<file path="src/rtl/mem_arbiter.sv">
// Shares one fixed-latency single-port RAM between instruction fetch and data access.
// Data wins arbitration unless a fetch has waited through STARVE_MAX data grants.
//   state | meaning
//   IDLE  | waiting for a request; grant and latch operands here
//   IACC  | instruction read in progress, wcount counts down RAM wait cycles
//   DACC  | data read or write in progress, wcount counts down RAM wait cycles
//   RESP  | one-cycle hit pulse to the owner, RAM strobes low
module mem_arbiter #(
    parameter int LAT        = 2,
    parameter int STARVE_MAX = 4
) (
    input  logic        CLK,
    input  logic        RST,
    input  logic        iREN,
    input  logic [31:0] iaddr,
    output logic [31:0] iload,
    output logic        ihit,
    input  logic        dREN,
    input  logic        dWEN,
    input  logic [31:0] daddr,
    input  logic [31:0] dstore,
    output logic [31:0] dload,
    output logic        dhit,
    output logic        ramREN,
    output logic        ramWEN,
    output logic [31:0] ramaddr,
    output logic [31:0] ramstore,
    input  logic [31:0] ramload,
    output logic        busy
);

    localparam logic [1:0] IDLE = 2'd0;
    localparam logic [1:0] IACC = 2'd1;
    localparam logic [1:0] DACC = 2'd2;
    localparam logic [1:0] RESP = 2'd3;

    localparam logic [3:0] LAT_W   = 4'(LAT);
    localparam logic [3:0] SMAX_W  = 4'(STARVE_MAX);

    logic [1:0]  state_q,  state_d;
    logic [3:0]  wcount_q, wcount_d;
    logic [3:0]  scount_q, scount_d;
    logic [31:0] addr_q,   addr_d;
    logic [31:0] store_q,  store_d;
    logic        op_wr_q,  op_wr_d;
    logic        owner_q,  owner_d;   // 1 = data requester owns the access
    logic [31:0] iload_q,  iload_d;
    logic [31:0] dload_q,  dload_d;

    logic dreq;
    logic starve;

    assign dreq   = dREN | dWEN;
    assign starve = iREN && (scount_q == SMAX_W);

    always_comb begin
        state_d  = state_q;
        wcount_d = wcount_q;
        scount_d = scount_q;
        addr_d   = addr_q;
        store_d  = store_q;
        op_wr_d  = op_wr_q;
        owner_d  = owner_q;
        iload_d  = iload_q;
        dload_d  = dload_q;
        case (state_q)
            IDLE: begin
                if (dreq && !starve) begin
                    state_d  = DACC;
                    addr_d   = daddr;
                    store_d  = dstore;
                    op_wr_d  = dWEN;
                    owner_d  = 1'b1;
                    wcount_d = LAT_W;
                    if (iREN) begin
                        scount_d = (scount_q == SMAX_W) ? scount_q : scount_q + 4'd1;
                    end else begin
                        scount_d = 4'd0;
                    end
                end else if (iREN) begin
                    state_d  = IACC;
                    addr_d   = iaddr;
                    store_d  = dstore;
                    op_wr_d  = 1'b0;
                    owner_d  = 1'b0;
                    wcount_d = LAT_W;
                    scount_d = 4'd0;
                end
            end
            IACC: begin
                if (wcount_q == 4'd0) begin
                    iload_d = ramload;
                    state_d = RESP;
                end else begin
                    wcount_d = wcount_q - 4'd1;
                end
            end
            DACC: begin
                if (wcount_q == 4'd0) begin
                    if (!op_wr_q) begin
                        dload_d = ramload;
                    end
                    state_d = RESP;
                end else begin
                    wcount_d = wcount_q - 4'd1;
                end
            end
            RESP:    state_d = IDLE;
            default: state_d = IDLE;
        endcase
    end

    always_ff @(posedge CLK) begin
        if (RST) begin
            state_q  <= IDLE;
            wcount_q <= 4'd0;
            scount_q <= 4'd0;
            addr_q   <= 32'd0;
            store_q  <= 32'd0;
            op_wr_q  <= 1'b0;
            owner_q  <= 1'b0;
            iload_q  <= 32'd0;
            dload_q  <= 32'd0;
        end else begin
            state_q  <= state_d;
            wcount_q <= wcount_d;
            scount_q <= scount_d;
            addr_q   <= addr_d;
            store_q  <= store_d;
            op_wr_q  <= op_wr_d;
            owner_q  <= owner_d;
            iload_q  <= iload_d;
            dload_q  <= dload_d;
        end
    end

    // Strobes and buses are pure state decodes so they stay stable for the whole access.
    assign ramREN   = (state_q == IACC) || ((state_q == DACC) && !op_wr_q);
    assign ramWEN   = (state_q == DACC) && op_wr_q;
    assign ramaddr  = ((state_q == IACC) || (state_q == DACC)) ? addr_q : 32'd0;
    assign ramstore = (state_q == DACC) ? store_q : 32'd0;
    assign ihit     = (state_q == RESP) && !owner_q;
    assign dhit     = (state_q == RESP) && owner_q;
    assign busy     = (state_q != IDLE);
    assign iload    = iload_q;
    assign dload    = dload_q;

endmodule
</file>
<file path="config.mk">
export PLATFORM = ihp-sg13g2
export DESIGN_NAME = mem_arbiter
export DESIGN_NICKNAME = d
export VERILOG_FILES = /design/src/rtl/mem_arbiter.sv
export SDC_FILE = /design/constraint.sdc
export NUM_CORES = 1
export LEC_CHECK = 0
export ABC_AREA = 1
export BUFFER_PORTS_ARGS = -buffer_cell sg13g2_buf_2
export CAP_MARGIN = 20
export CORE_UTILIZATION = 52
export CTS_BUF_LIST = sg13g2_buf_8
export DETAILED_ROUTE_END_ITERATION = 8
export GPL_ROUTABILITY_DRIVEN = 0
export PLACE_DENSITY = 0.83
export SLEW_MARGIN = 40
export SYNTH_ARGS = -nofsm -noshare
export SYNTH_HDL_FRONTEND = slang
export SYNTH_SLANG_ARGS = --single-unit
</file>
<file path="constraint.sdc">
create_clock -name CLK -period 1.4 [get_ports CLK]
set_clock_uncertainty 0.2 [all_clocks]
set_input_delay 0 -clock CLK [delete_from_list [all_inputs] [get_ports CLK]]
set_output_delay 0 -clock CLK [all_outputs]
set_load 0.02 [all_outputs]
</file>
==> qor.log, run 1 <==
INFO  run_status     status=finished, violations left
INFO  run_status     violations=max-fanout violations
INFO  yosys          seq_area_frac_synth=55.7%
INFO  routing        dr.first_iter.drc_count=808
INFO  floorplan      floorplan.initialDensity=53.0%
INFO  final_layout   multi_input_comb_area=0.00405mm2
INFO  yosys          synth.area.top_cells=dfrbpq_1 56%, a21oi_1 12%, o21ai_1 9.9%
INFO  cts            cts-htree-levels=5
INFO  timing         drv_fanout=1
INFO  worst_setup_path critPathCapture=store_q[16]
INFO  grt            grt_max_degree=17
INFO  worst_setup_path worstPathMaxFanout=7
INFO  pwr            total_power=17600uW
INFO  timing         grt_setup_unrepaired=yes
INFO  worst_setup_path setup.reg_to_reg.worst_slack=0.03ns
INFO  timing         max_clock_freq=0.729GHz
INFO  routing        final_antenna_net_count=0
INFO  yosys          synth_seq_cells=140
INFO  timing         final_setup_viols=0
INFO  floorplan      die_footprint=0.0357mm2
INFO  routing        post-route-drc-count=0
INFO  floorplan      number_of_well_taps=0
INFO  worst_setup_path cp.required=1.36ns
INFO  final_layout   area_delta_synth_final=58.1%
INFO  timing         final_hold_violation_count=0
INFO  final_layout   seqCellArea=0.00687mm2
INFO  placement      portBuffers=265
INFO  yosys          synthDominantCellAreaShare=55.7%
INFO  yosys          post_synth.cell_area_avg=16.1um2
INFO  timing         slew-limit-headroom=90.8%
INFO  routing        length_of_the_first_detailed_routing_pass_in_iterations=5
INFO  cts            max-clock-path-buffers=3
INFO  placement      dp_hpwl=24600um
INFO  worst_setup_path critPathLaunch=dWEN
INFO  final_layout   share_of_final_layout_standard_cells_stronger_than_drive_strength_1=28.0%
INFO  timing         finalCriticalPeriod=1.37ns
INFO  floorplan      top_level_ports=266
INFO  worst_setup_path critical_path.endpoint_type=register
INFO  worst_setup_path timing.critical_path.cells=dlygate4sd3_1 -> buf_2 -> inv_1 -> nand2_2 -> o21ai_1 -> buf_4 -> buf_2 -> buf_4 -> o21ai_1 -> a21oi_2
INFO  floorplan      die-width=189um
INFO  routing        wire_per_inst=31.1um
INFO  final_layout   finalNetCount=1543
INFO  pwr            p_leak=0.440uW
INFO  routing        vias=8424
INFO  yosys          synthesis.yosys.warnings=1
INFO  worst_setup_path arrival=1.33ns
INFO  final_layout   final_util=83.9%
INFO  final_layout   fillers=740
INFO  worst_setup_path r2r-end=addr_q[17]
INFO  cts            cts_made_buffers=49
INFO  cts            tritoncts=built
INFO  hold_path      hold_path.class=input port to register
INFO  worst_setup_path slowest_cell_on_the_critical_path=dlygate4sd3_1
INFO  floorplan      core_area=0.0232mm2
INFO  worst_setup_path crit_path_start_kind=input port
INFO  worst_setup_path worst-r2r-cell-count=8
INFO  pwr            highest_ir_drop_seen_on_vdd=10600uV
INFO  cts            tritoncts_num_sinks=140
INFO  grt            number_of_global_route_vias_before_repair=8051
INFO  timing         final_cycle_share=97.9%
INFO  timing         finalMaxSlewViolations=0
INFO  worst_setup_path critical_path_class=input port to register
INFO  yosys          mappedNetlistArea=0.0123mm2
INFO  cts            clk_latency=0.30ns
INFO  yosys          post-synth-top-area-cell=dfrbpq_1
INFO  pwr            power.density_cell_area=906mW/mm2
INFO  cts            cts_root_buffer=buf_8
INFO  routing        postRouteWirelength=44100um
INFO  yosys          synth_cells=765
INFO  worst_setup_path cp_slowest_stage_delay=0.37ns
INFO  flow_run       max_cap_viol_count=0
INFO  timing         max_slew.worst_pin.slew=0.230ns
INFO  yosys          yosys.cell_types.count=26
INFO  worst_setup_path critical_path.reg2reg.startpoint=state_q[1]
INFO  floorplan      dieHeight=189um
INFO  final_layout   num_antenna_cells=0
INFO  grt            grt_antenna_before_repair=0
INFO  grt            residual_overflow_from_global_routing=0
INFO  grt            grt_pass1_wl=63000um
INFO  routing        avgViaCountPerCell=5.93
INFO  floorplan      row_count=40
INFO  cts            clkTransAtPathRegs=0.02ns
INFO  grt            groute.usage.overall=15.9%
-- cells in the final DEF (no fill, tap or decap) --
cell type,count
nor2_2,7
buf_1,73
nand2_1,49
nor2_1,38
dfrbpq_2,4
tiehi,140
inv_4,3
nor2b_1,29
xnor2_1,2
xor2_1,1
dfrbpq_1,136
nand4_1,1
buf_8,57
buf_2,283
a21oi_1,160
nor3_1,3
o21ai_1,134
buf_4,16
inv_1,120
dlygate4sd3_1,132
a22oi_1,1
a21oi_2,8
nand3_1,4
inv_2,5
nand2_2,9
nor3_2,1
nor2b_2,4
-- registers in the layout, summed over array words and instances (netlist names) --
name      cells
wcount_q      4
owner_q       1
dload        32
addr_q       32
op_wr_q       1
state_q       2
iload        32
scount_q      4
store_q      32
-- area by class of cell --
class,count,area share [%]
sequential,140,35.2
timing repair buffer,512,29.1
multi-input combinational,451,20.8
clock buffer,49,5.93
tie,140,5.22
inverter,116,3.37
clock inverter,12,0.335
-- synth_stat cells (all sizes together) --
cell type  instances
nand4              1
dfrbpq           140
xor2               1
xnor2              2
buf               57
tiehi              1
inv              116
nand3              4
o21ai            134
nor2b             33
a21oi            168
nor3               4
nor2              45
a22oi              1
nand2             58
-- per-stage QoR --
step | setup TNS (ns) | cell area (um2) | setup WS [ns] | hold WS, ns | cells
global placement | 0 | 15800 | 0.130 | -0.0486 | 1212
CTS | 0 | 19200 | 0.00425 | 0.0216 | 1406
finish | 0 | 19500 | 0.0288 | 0.0442 | 1420
detailed placement | 0 | 15800 | 0.0674 | -0.0418 | 1213
floorplan | 0 | 13300 | 0.295 | -0.147 | 904
global route | -0.300 | 19500 | -0.0300 | 0.0397 | 1420
-- per-layer routing --
| layer | up-vias | global-route usage [%] | routed length (um) |
|---|---|---|---|
| Metal1 | 3771 | - | - |
| Metal2 | 3932 | 42.3 | 22200 |
| Metal3 | 699 | 20.4 | 16000 |
| Metal4 | 22 | 3.98 | 5780 |
| Metal5 | - | 0 | 118 |
-- where the power goes --
part | internal [uW] | switching (uW) | total (uW)
clock | 2590 | 1410 | 4000
sequential | 7350 | 509 | 7860
combinational | 2200 | 3590 | 5800
-- what timing repair did --
action / in CTS / in global routing
hold endpoints to repair: 140 / 0
hold buffers: 132 / 0
endpoints found under the setup margin: 59 / 119
setup buffers: 0 / 14
resized for setup: 12 / 38
pin swaps: 0 / 12
-- logic make-up (layout without fill, tap and decap cells) --
logic type                count (synthesis)  in the layout  share of synthesized area [%]
AOI/OAI and AO/OA                       303            303                           22.4
xor gates and xnor gates                  3              3                          0.353
DFF                                     140            140                           55.7
buffers and inverters                   173            689                           12.0
and+or+nand+nor                         145            145                           9.59
other                                     1            140                         0.0589
-- worst max-delay path: cells and delay by family --
kind	cells	cell delay [ns]
buffers and inverters	6	0.91
AO/OA/AOI/OAI	3	0.33
AND/OR/NAND/NOR	1	0.08
-- worst min-delay path by stage --
| stage | startpoint | end | slack [ns] | cells after the start |
|---|---|---|---|---|
| 2_1_floorplan | RST | state_q[0] | -0.15 | 1 |
| 3_3_place_gp | RST | wcount_q[1] | -0.05 | 2 |
| 3_5_place_dp | RST | state_q[0] | -0.04 | 2 |
| 4_1_cts | RST | state_q[0] | 0.02 | 3 |
| 5_1_grt | daddr[25] | addr_q[25] | 0.04 | 4 |
| 6_report | RST | state_q[0] | 0.04 | 3 |
Power figures use the tool's default switching activity.
==> run 2, diff against run 1 <==
--- a/config.mk
+++ b/config.mk
@@ -8,11 +8,13 @@
 export ABC_AREA = 1
 export BUFFER_PORTS_ARGS = -buffer_cell sg13g2_buf_2
 export CAP_MARGIN = 20
-export CORE_UTILIZATION = 52
+export CELL_PAD_IN_SITES_DETAIL_PLACEMENT = 1
+export CELL_PAD_IN_SITES_GLOBAL_PLACEMENT = 2
+export CORE_UTILIZATION = 32
 export CTS_BUF_LIST = sg13g2_buf_8
 export DETAILED_ROUTE_END_ITERATION = 8
 export GPL_ROUTABILITY_DRIVEN = 0
-export PLACE_DENSITY = 0.83
+export PLACE_DENSITY_LB_ADDON = 0.1
 export SLEW_MARGIN = 40
 export SYNTH_ARGS = -nofsm -noshare
 export SYNTH_HDL_FRONTEND = slang
==> qor.log, run 2 (same netlist as run 1, synthesis figures left out) <==
INFO  run_status     status=finished, violations left
INFO  run_status     violations=max-fanout violations
INFO  floorplan      die-width=231um [+22%]
INFO  routing        postRouteWirelength=34400um [-22%]
INFO  pwr            sw_frac_of_total=28.8% [-2.5 points]
INFO  worst_setup_path critical_path_class=input port to register
INFO  cts            cts_root_buffer=buf_8
INFO  timing         final_setup_viols=0 [unchanged]
INFO  timing         setup-tns-final=0ns [unchanged]
INFO  pwr            power_frac_comb=32.1% [-0.7 points]
INFO  timing         finalMaxSlewViolations=0 [unchanged]
INFO  routing        final_antenna_net_count=0 [unchanged]
INFO  routing        dr.first_iter.drc_count=231 [-71%]
INFO  final_layout   finalInstanceArea=0.0194mm2 [-0.45%]
INFO  timing         max_clock_freq=0.753GHz [+3.3%]
INFO  placement      dpl-instance-area=0.0159mm2 [+0.21%]
INFO  grt            grt_antenna_before_repair=0 [unchanged]
INFO  worst_setup_path worstPathMaxFanout=8 [+1]
INFO  floorplan      top_level_ports=266 [unchanged]
INFO  grt            grt_max_degree=17 [unchanged]
INFO  placement      placement.setup.worst_slack=0.0552ns [-0.0122 ns]
INFO  final_layout   layout.cells.most_common=buf_2
INFO  worst_setup_path cp.required=1.37ns [about the same]
INFO  routing        vias=6840 [-19%]
INFO  cts            tritoncts=built
INFO  flow_run       max_cap_viol_count=0 [unchanged]
INFO  final_layout   num_antenna_cells=0 [unchanged]
INFO  pwr            total_switching_power=4950uW [-10%]
INFO  pwr            power.sequential.fraction=45.1% [+0.6 points]
INFO  final_layout   area_delta_synth_final=57.4%
INFO  grt            grt_pass1_wl=52700um [-16%]
INFO  hold_path      hold_path.class=input port to register
INFO  placement      dp_hpwl=26000um [+5.6%]
INFO  final_layout   fillers=2619 [+250%]
INFO  routing        wire_per_inst=24.4um [-22%]
INFO  grt            residual_overflow_from_global_routing=0 [unchanged]
INFO  placement      portBuffers=265 [unchanged]
INFO  pwr            power.density_cell_area=887mW/mm2 [-2.0%]
INFO  worst_setup_path arrival=1.30ns [-0.03 ns]
INFO  routing        length_of_the_first_detailed_routing_pass_in_iterations=4 [-1]
INFO  final_layout   multi_input_comb_area=0.00402mm2 [-0.76%]
INFO  cts            cts_made_buffers=49 [unchanged]
INFO  pwr            clock_power_share=22.8% [+0.2 points]
INFO  timing         setup_slack=0.0719ns [+0.0432 ns]
INFO  cts            max-clock-path-buffers=3 [unchanged]
INFO  floorplan      core_area=0.0378mm2 [+63%]
INFO  timing         max_slew.worst_pin.slew=0.196ns [-0.0340 ns]
INFO  final_layout   finalNetCount=1532 [-0.71%]
INFO  final_layout   share_of_final_layout_standard_cells_stronger_than_drive_strength_1=27.7% [-0.28 points]
INFO  final_layout   layout.cells.most_common_list=285 x buf_2, 167 x a21oi_1, 140 x tiehi, 139 x dfrbpq_1, 134 x o21ai_1
INFO  routing        post-route-drc-count=0 [unchanged]
INFO  timing         grt_setup_unrepaired=yes
INFO  grt            groute.usage.overall=8.51% [-7.4 points]
INFO  grt            number_of_global_route_vias_before_repair=7656 [-4.9%]
INFO  pwr            highest_ir_drop_seen_on_vdd=17900uV [+68%]
INFO  routing        avgViaCountPerCell=4.85 [-18%]
INFO  timing         drv_fanout=1 [unchanged]
INFO  worst_setup_path critical_path.endpoint_type=register
INFO  pwr            p_leak=1.16uW [+160%]
INFO  worst_setup_path crit_path_start_kind=input port
INFO  cts            cts-htree-levels=5 [unchanged]
INFO  floorplan      dieHeight=231um [+22%]
INFO  timing         finalCriticalPeriod=1.33ns [-0.0432 ns]
INFO  floorplan      floorplan.initialDensity=32.6% [-20 points]
INFO  floorplan      number_of_well_taps=0 [unchanged]
INFO  cts            clkTransAtPathRegs=0.03ns [about the same]
INFO  timing         final_hold_violation_count=0 [unchanged]
INFO  timing         final.hold.worst_slack=0.0361ns [-0.00804 ns]
INFO  timing         slew-limit-headroom=92.2% [+1.4 points]
INFO  cts            tritoncts_num_sinks=140 [unchanged]
INFO  timing         final_cycle_share=94.9% [-3.1 points]
INFO  cts            clk_latency=0.30ns [about the same]
INFO  floorplan      die_footprint=0.0535mm2 [+50%]
INFO  pwr            power.internal=12300uW [+1.0%]
INFO  floorplan      row_count=51 [+28%]
INFO  final_layout   seqCellArea=0.00686mm2 [about the same]
-- run 2: cell count changes in the layout (fill, tap and decap cells not counted), sizes merged --
cell	before	now
buf	429	418
-- run 2: path summary, 6_finish.rpt --
check | startpoint | to | slack [ns] | cells after the start
max | dWEN | store_q[18] | 0.07 | 10
max reg2reg | state_q[1] | addr_q[18] | 0.09 | 7
min reg2reg | iload[7] | iload[7] | 0.08 | 2
min | RST | wcount_q[2] | 0.04 | 3
-- run 2: critical path, stage by stage --
cell and delay (ns):
dlygate4sd3_1 0.37, buf_2 0.09, inv_1 0.04, nand2_2 0.07, o21ai_1 0.19, buf_4 0.19
buf_8 0.09, buf_4 0.10, o21ai_1 0.07, a21oi_1 0.08
-- run 2: cell type report --
| type | instances | area share (%) |
|---|---|---|
| clock buffers | 49 | 5.96 |
| flip-flops and latches | 140 | 35.4 |
| inverters | 116 | 3.38 |
| repair buffers | 501 | 29.0 |
| multi-input cells | 451 | 20.7 |
| tie cells | 140 | 5.24 |
| clock inverters | 12 | 0.337 |
-- run 2: repair_timing --
action                     CTS  global route
hold buffers               132             0
pin swaps                    1             3
setup buffers                1             3
resized for setup           14            25
setup endpoints to repair   61           103
hold endpoints to repair   140             0
-- run 2: metal layers --
metal | track usage, % | routed length, um | vias to the layer above | part of all wire [%]
Metal1 | - | - | 3743 | -
Metal4 | 0 | 158 | 0 | 0.46
Metal3 | 13.9 | 15600 | 27 | 45
Metal2 | 20.9 | 18600 | 3070 | 54
Metal5 | 0 | 0 | - | 0
-- run 2: stage by stage --
step | std cells | power [uW] | utilization, %
floorplan | 904 | 11000 | -
global placement | 1213 | 12800 | 42.0
detailed placement | 1213 | 12900 | 42.0
CTS | 1406 | 17200 | 51.0
global route | 1409 | 18200 | 51.4
finish | 1409 | 17200 | 51.4
-- run 2: power groups by stage --
stage	logic, uW	registers [uW]	clock network (uW)
final	5520	7760	3930
after global routing	6110	7870	4210
after CTS	5390	7770	4020
after detailed placement	5060	7810	0
after global placement	5040	7780	0
after floorplan	2980	8050	0
==> run 3, diff against run 2 <==
--- a/config.mk
+++ b/config.mk
@@ -10,8 +10,7 @@
 export CAP_MARGIN = 20
 export CELL_PAD_IN_SITES_DETAIL_PLACEMENT = 1
 export CELL_PAD_IN_SITES_GLOBAL_PLACEMENT = 2
-export CORE_UTILIZATION = 32
-export CTS_BUF_LIST = sg13g2_buf_8
+export CORE_UTILIZATION = 29
 export DETAILED_ROUTE_END_ITERATION = 8
 export GPL_ROUTABILITY_DRIVEN = 0
 export PLACE_DENSITY_LB_ADDON = 0.1
==> constraint.sdc (replaced) <==
create_clock -name CLK -period 1.1 [get_ports CLK]
set_clock_uncertainty 0.2 [all_clocks]
set_input_delay 0 -clock CLK [delete_from_list [all_inputs] [get_ports CLK]]
set_output_delay 0 -clock CLK [all_outputs]
set_load 0.02 [all_outputs]
==> qor.log, run 3 (same netlist as run 1, synthesis figures left out) <==
INFO  final_layout   layout.cells.most_common_list=266 x buf_2, 194 x dlygate4sd3_1, 140 x tiehi, 137 x dfrbpq_1, 134 x o21ai_1
INFO  floorplan      die_footprint=0.0581mm2 [+8.7%]
INFO  cts            clkTransAtPathRegs=0.03ns [about the same]
INFO  routing        postRouteWirelength=40000um [+16%]
INFO  timing         finalCriticalPeriod=1.40ns
INFO  cts            tritoncts=built
INFO  floorplan      number_of_well_taps=0 [unchanged]
INFO  cts            tritoncts_num_sinks=140 [unchanged]
INFO  grt            residual_overflow_from_global_routing=0 [unchanged]
INFO  cts            clk_latency=0.36ns [+0.06 ns]
INFO  final_layout   area_delta_synth_final=94.4%
INFO  worst_setup_path critical_path_class=register to register
INFO  final_layout   fillers=2699 [+3.1%]
INFO  cts            max-clock-path-buffers=3 [unchanged]
INFO  timing         final_hold_violation_count=4 [+4]
INFO  floorplan      row_count=54 [+5.9%]
INFO  routing        final_antenna_net_count=0 [unchanged]
INFO  final_layout   multi_input_comb_area=0.00447mm2 [+11%]
INFO  run_status     violations=negative hold slack, max-fanout violations, negative setup slack
INFO  cts            cts-htree-levels=5 [unchanged]
INFO  timing         setup-tns-final=-35.96ns [-35.96 ns]
INFO  grt            gr-usage-metal2=22.9% [+2.0 points]
INFO  routing        length_of_the_first_detailed_routing_pass_in_iterations=4 [unchanged]
INFO  flow_run       max_cap_viol_count=0 [unchanged]
INFO  final_layout   share_of_final_layout_standard_cells_stronger_than_drive_strength_1=36.0% [+8.3 points]
INFO  floorplan      floorplan.initialDensity=29.4% [-3.3 points]
INFO  floorplan      dieHeight=241um [+4.3%]
INFO  final_layout   seqCellArea=0.00686mm2 [about the same]
INFO  routing        vias=7371 [+7.8%]
INFO  worst_setup_path cp.required=1.14ns [-0.23 ns]
INFO  cts            cts_made_buffers=49 [unchanged]
INFO  worst_setup_path cp_slowest_stage_delay=0.19ns [-0.18 ns]
INFO  timing         final_setup_viols=209 [+209]
INFO  routing        wire_per_inst=25.8um [+5.9%]
INFO  placement      placement.setup.worst_slack=-0.200ns [-0.255 ns]
INFO  grt            globalRoute.busiestLayer=Metal2
INFO  worst_setup_path critical_path.endpoint_type=register
INFO  grt            grt_pass1_wl=59300um [+13%]
INFO  worst_setup_path slowest_cell_on_the_critical_path=dfrbpq_2
INFO  final_layout   finalNetCount=1669 [+8.9%]
INFO  placement      dp_cells=1249 [+3.0%]
INFO  timing         grt_setup_unrepaired=yes
INFO  grt            grt_antenna_before_repair=0 [unchanged]
INFO  final_layout   layout.cells.most_common=buf_2
INFO  worst_setup_path crit_path_start_kind=register
INFO  placement      portBuffers=265 [unchanged]
INFO  floorplan      die-width=241um [+4.3%]
INFO  pwr            power.density_cell_area=1180mW/mm2 [+33%]
INFO  hold_path      hold_path.class=input port to register
INFO  routing        post-route-drc-count=0 [unchanged]
INFO  timing         setup_slack=-0.299ns [-0.371 ns]
INFO  timing         max_slew.worst_pin.slew=0.171ns [-0.0248 ns]
INFO  timing         final.hold.worst_slack=-0.0236ns [-0.0597 ns]
INFO  timing         final_cycle_share=127%
INFO  worst_setup_path worstPathMaxFanout=6 [-2]
INFO  pwr            total_power=28200uW [+64%]
INFO  final_layout   num_antenna_cells=0 [unchanged]
INFO  pwr            p_leak=1.24uW [+6.6%]
INFO  routing        dr.first_iter.drc_count=362 [+57%]
INFO  grt            number_of_global_route_vias_before_repair=8254 [+7.8%]
INFO  worst_setup_path arrival=1.43ns [+0.13 ns]
INFO  grt            grt.metal3_usage=13.4% [-0.42 points]
INFO  floorplan      core_area=0.0419mm2 [+11%]
INFO  timing         drv_fanout=1 [unchanged]
INFO  run_status     status=finished, violations left
INFO  timing         slew-limit-headroom=93.2% [+0.99 points]
INFO  final_layout   instances_no_fill=1547 [+9.8%]
INFO  floorplan      top_level_ports=266 [unchanged]
INFO  pwr            highest_ir_drop_seen_on_vdd=19100uV [+6.9%]
INFO  timing         max_clock_freq=0.715GHz
INFO  grt            global_route.usage.metal4=0.105% [+0.11 points]
INFO  grt            grt_max_degree=17 [unchanged]
INFO  cts            cts_root_buffer=buf_8
INFO  placement      dp_hpwl=27100um [+4.2%]
INFO  worst_setup_path timing.critical_path.cells=buf_1 -> buf_2 -> nor2_2 -> o21ai_1 -> buf_8 -> buf_8 -> buf_16 -> buf_16 -> o21ai_1 -> a21oi_1
INFO  routing        avgViaCountPerCell=4.76 [-1.8%]
INFO  cts            post_cts_hold_buffer_count=194 [+47%]
INFO  grt            groute.usage.overall=8.87% [+0.36 points]
INFO  timing         finalMaxSlewViolations=0 [unchanged]
[run 3: changes by cell type in the layout (fill, tap and decap cells not counted), sizes merged]
cell         previous run  this run
buf                   418       494
dlygate4sd3           132       194
[run 3: cell type report]
cell class / instances / share of cell area, %
repair buffers: 638 / 39.0
flip-flops and latches: 140 / 28.7
multi-input cells: 451 / 18.7
clock buffers: 50 / 6.31
tie cells: 140 / 4.24
inverters: 116 / 2.82
clock inverters: 12 / 0.273
[run 3: final timing paths]
check	startpoint	endpoint	slack [ns]	depth (start not counted)
max	state_q[0]	store_q[17]	-0.30	10
min	dREN	state_q[1]	-0.02	8
max reg2reg	state_q[0]	store_q[17]	-0.30	10
min reg2reg	iload[28]	iload[28]	0.08	2
[run 3: worst max-delay path, delay by kind of cell, from the launching register on]
| family | cells | cell delay, ns |
|---|---|---|
| and+or+nand+nor | 1 | 0.11 |
| AOI/OAI and AO/OA | 3 | 0.26 |
| DFF | 1 | 0.19 |
| buffers and inverters | 6 | 0.50 |
[run 3: metrics by stage]
step                hold WS (ns)  instance area [um2]  utilization [%]
floorplan                 -0.147                13300                -
global placement         -0.0324                16500             39.4
detailed placement       -0.0347                16500             39.4
CTS                      -0.0372                22500             53.6
global route             -0.0142                23900             57.1
finish                   -0.0236                23900             57.1
[run 3: power breakdown]
part	total [uW]	switching, uW	internal (uW)
Clock	6310	1960	4350
Combinational	12000	5290	6730
Sequential	9880	533	9350
[run 3: metal layers]
metal / routed length (um) / vias to the layer above / part of all wire (%)
Metal5: 0 / - / 0
Metal4: 472 / 0 / 1.2
Metal3: 16700 / 65 / 42
Metal2: 22800 / 3277 / 57
Metal1: - / 4029 / -
[run 3: what timing repair did]
action	4_1_cts	5_1_grt
hold endpoints to repair	140	4
endpoints found under the setup margin	204	209
resized for setup	142	135
pin swaps	28	42
setup buffers	19	27
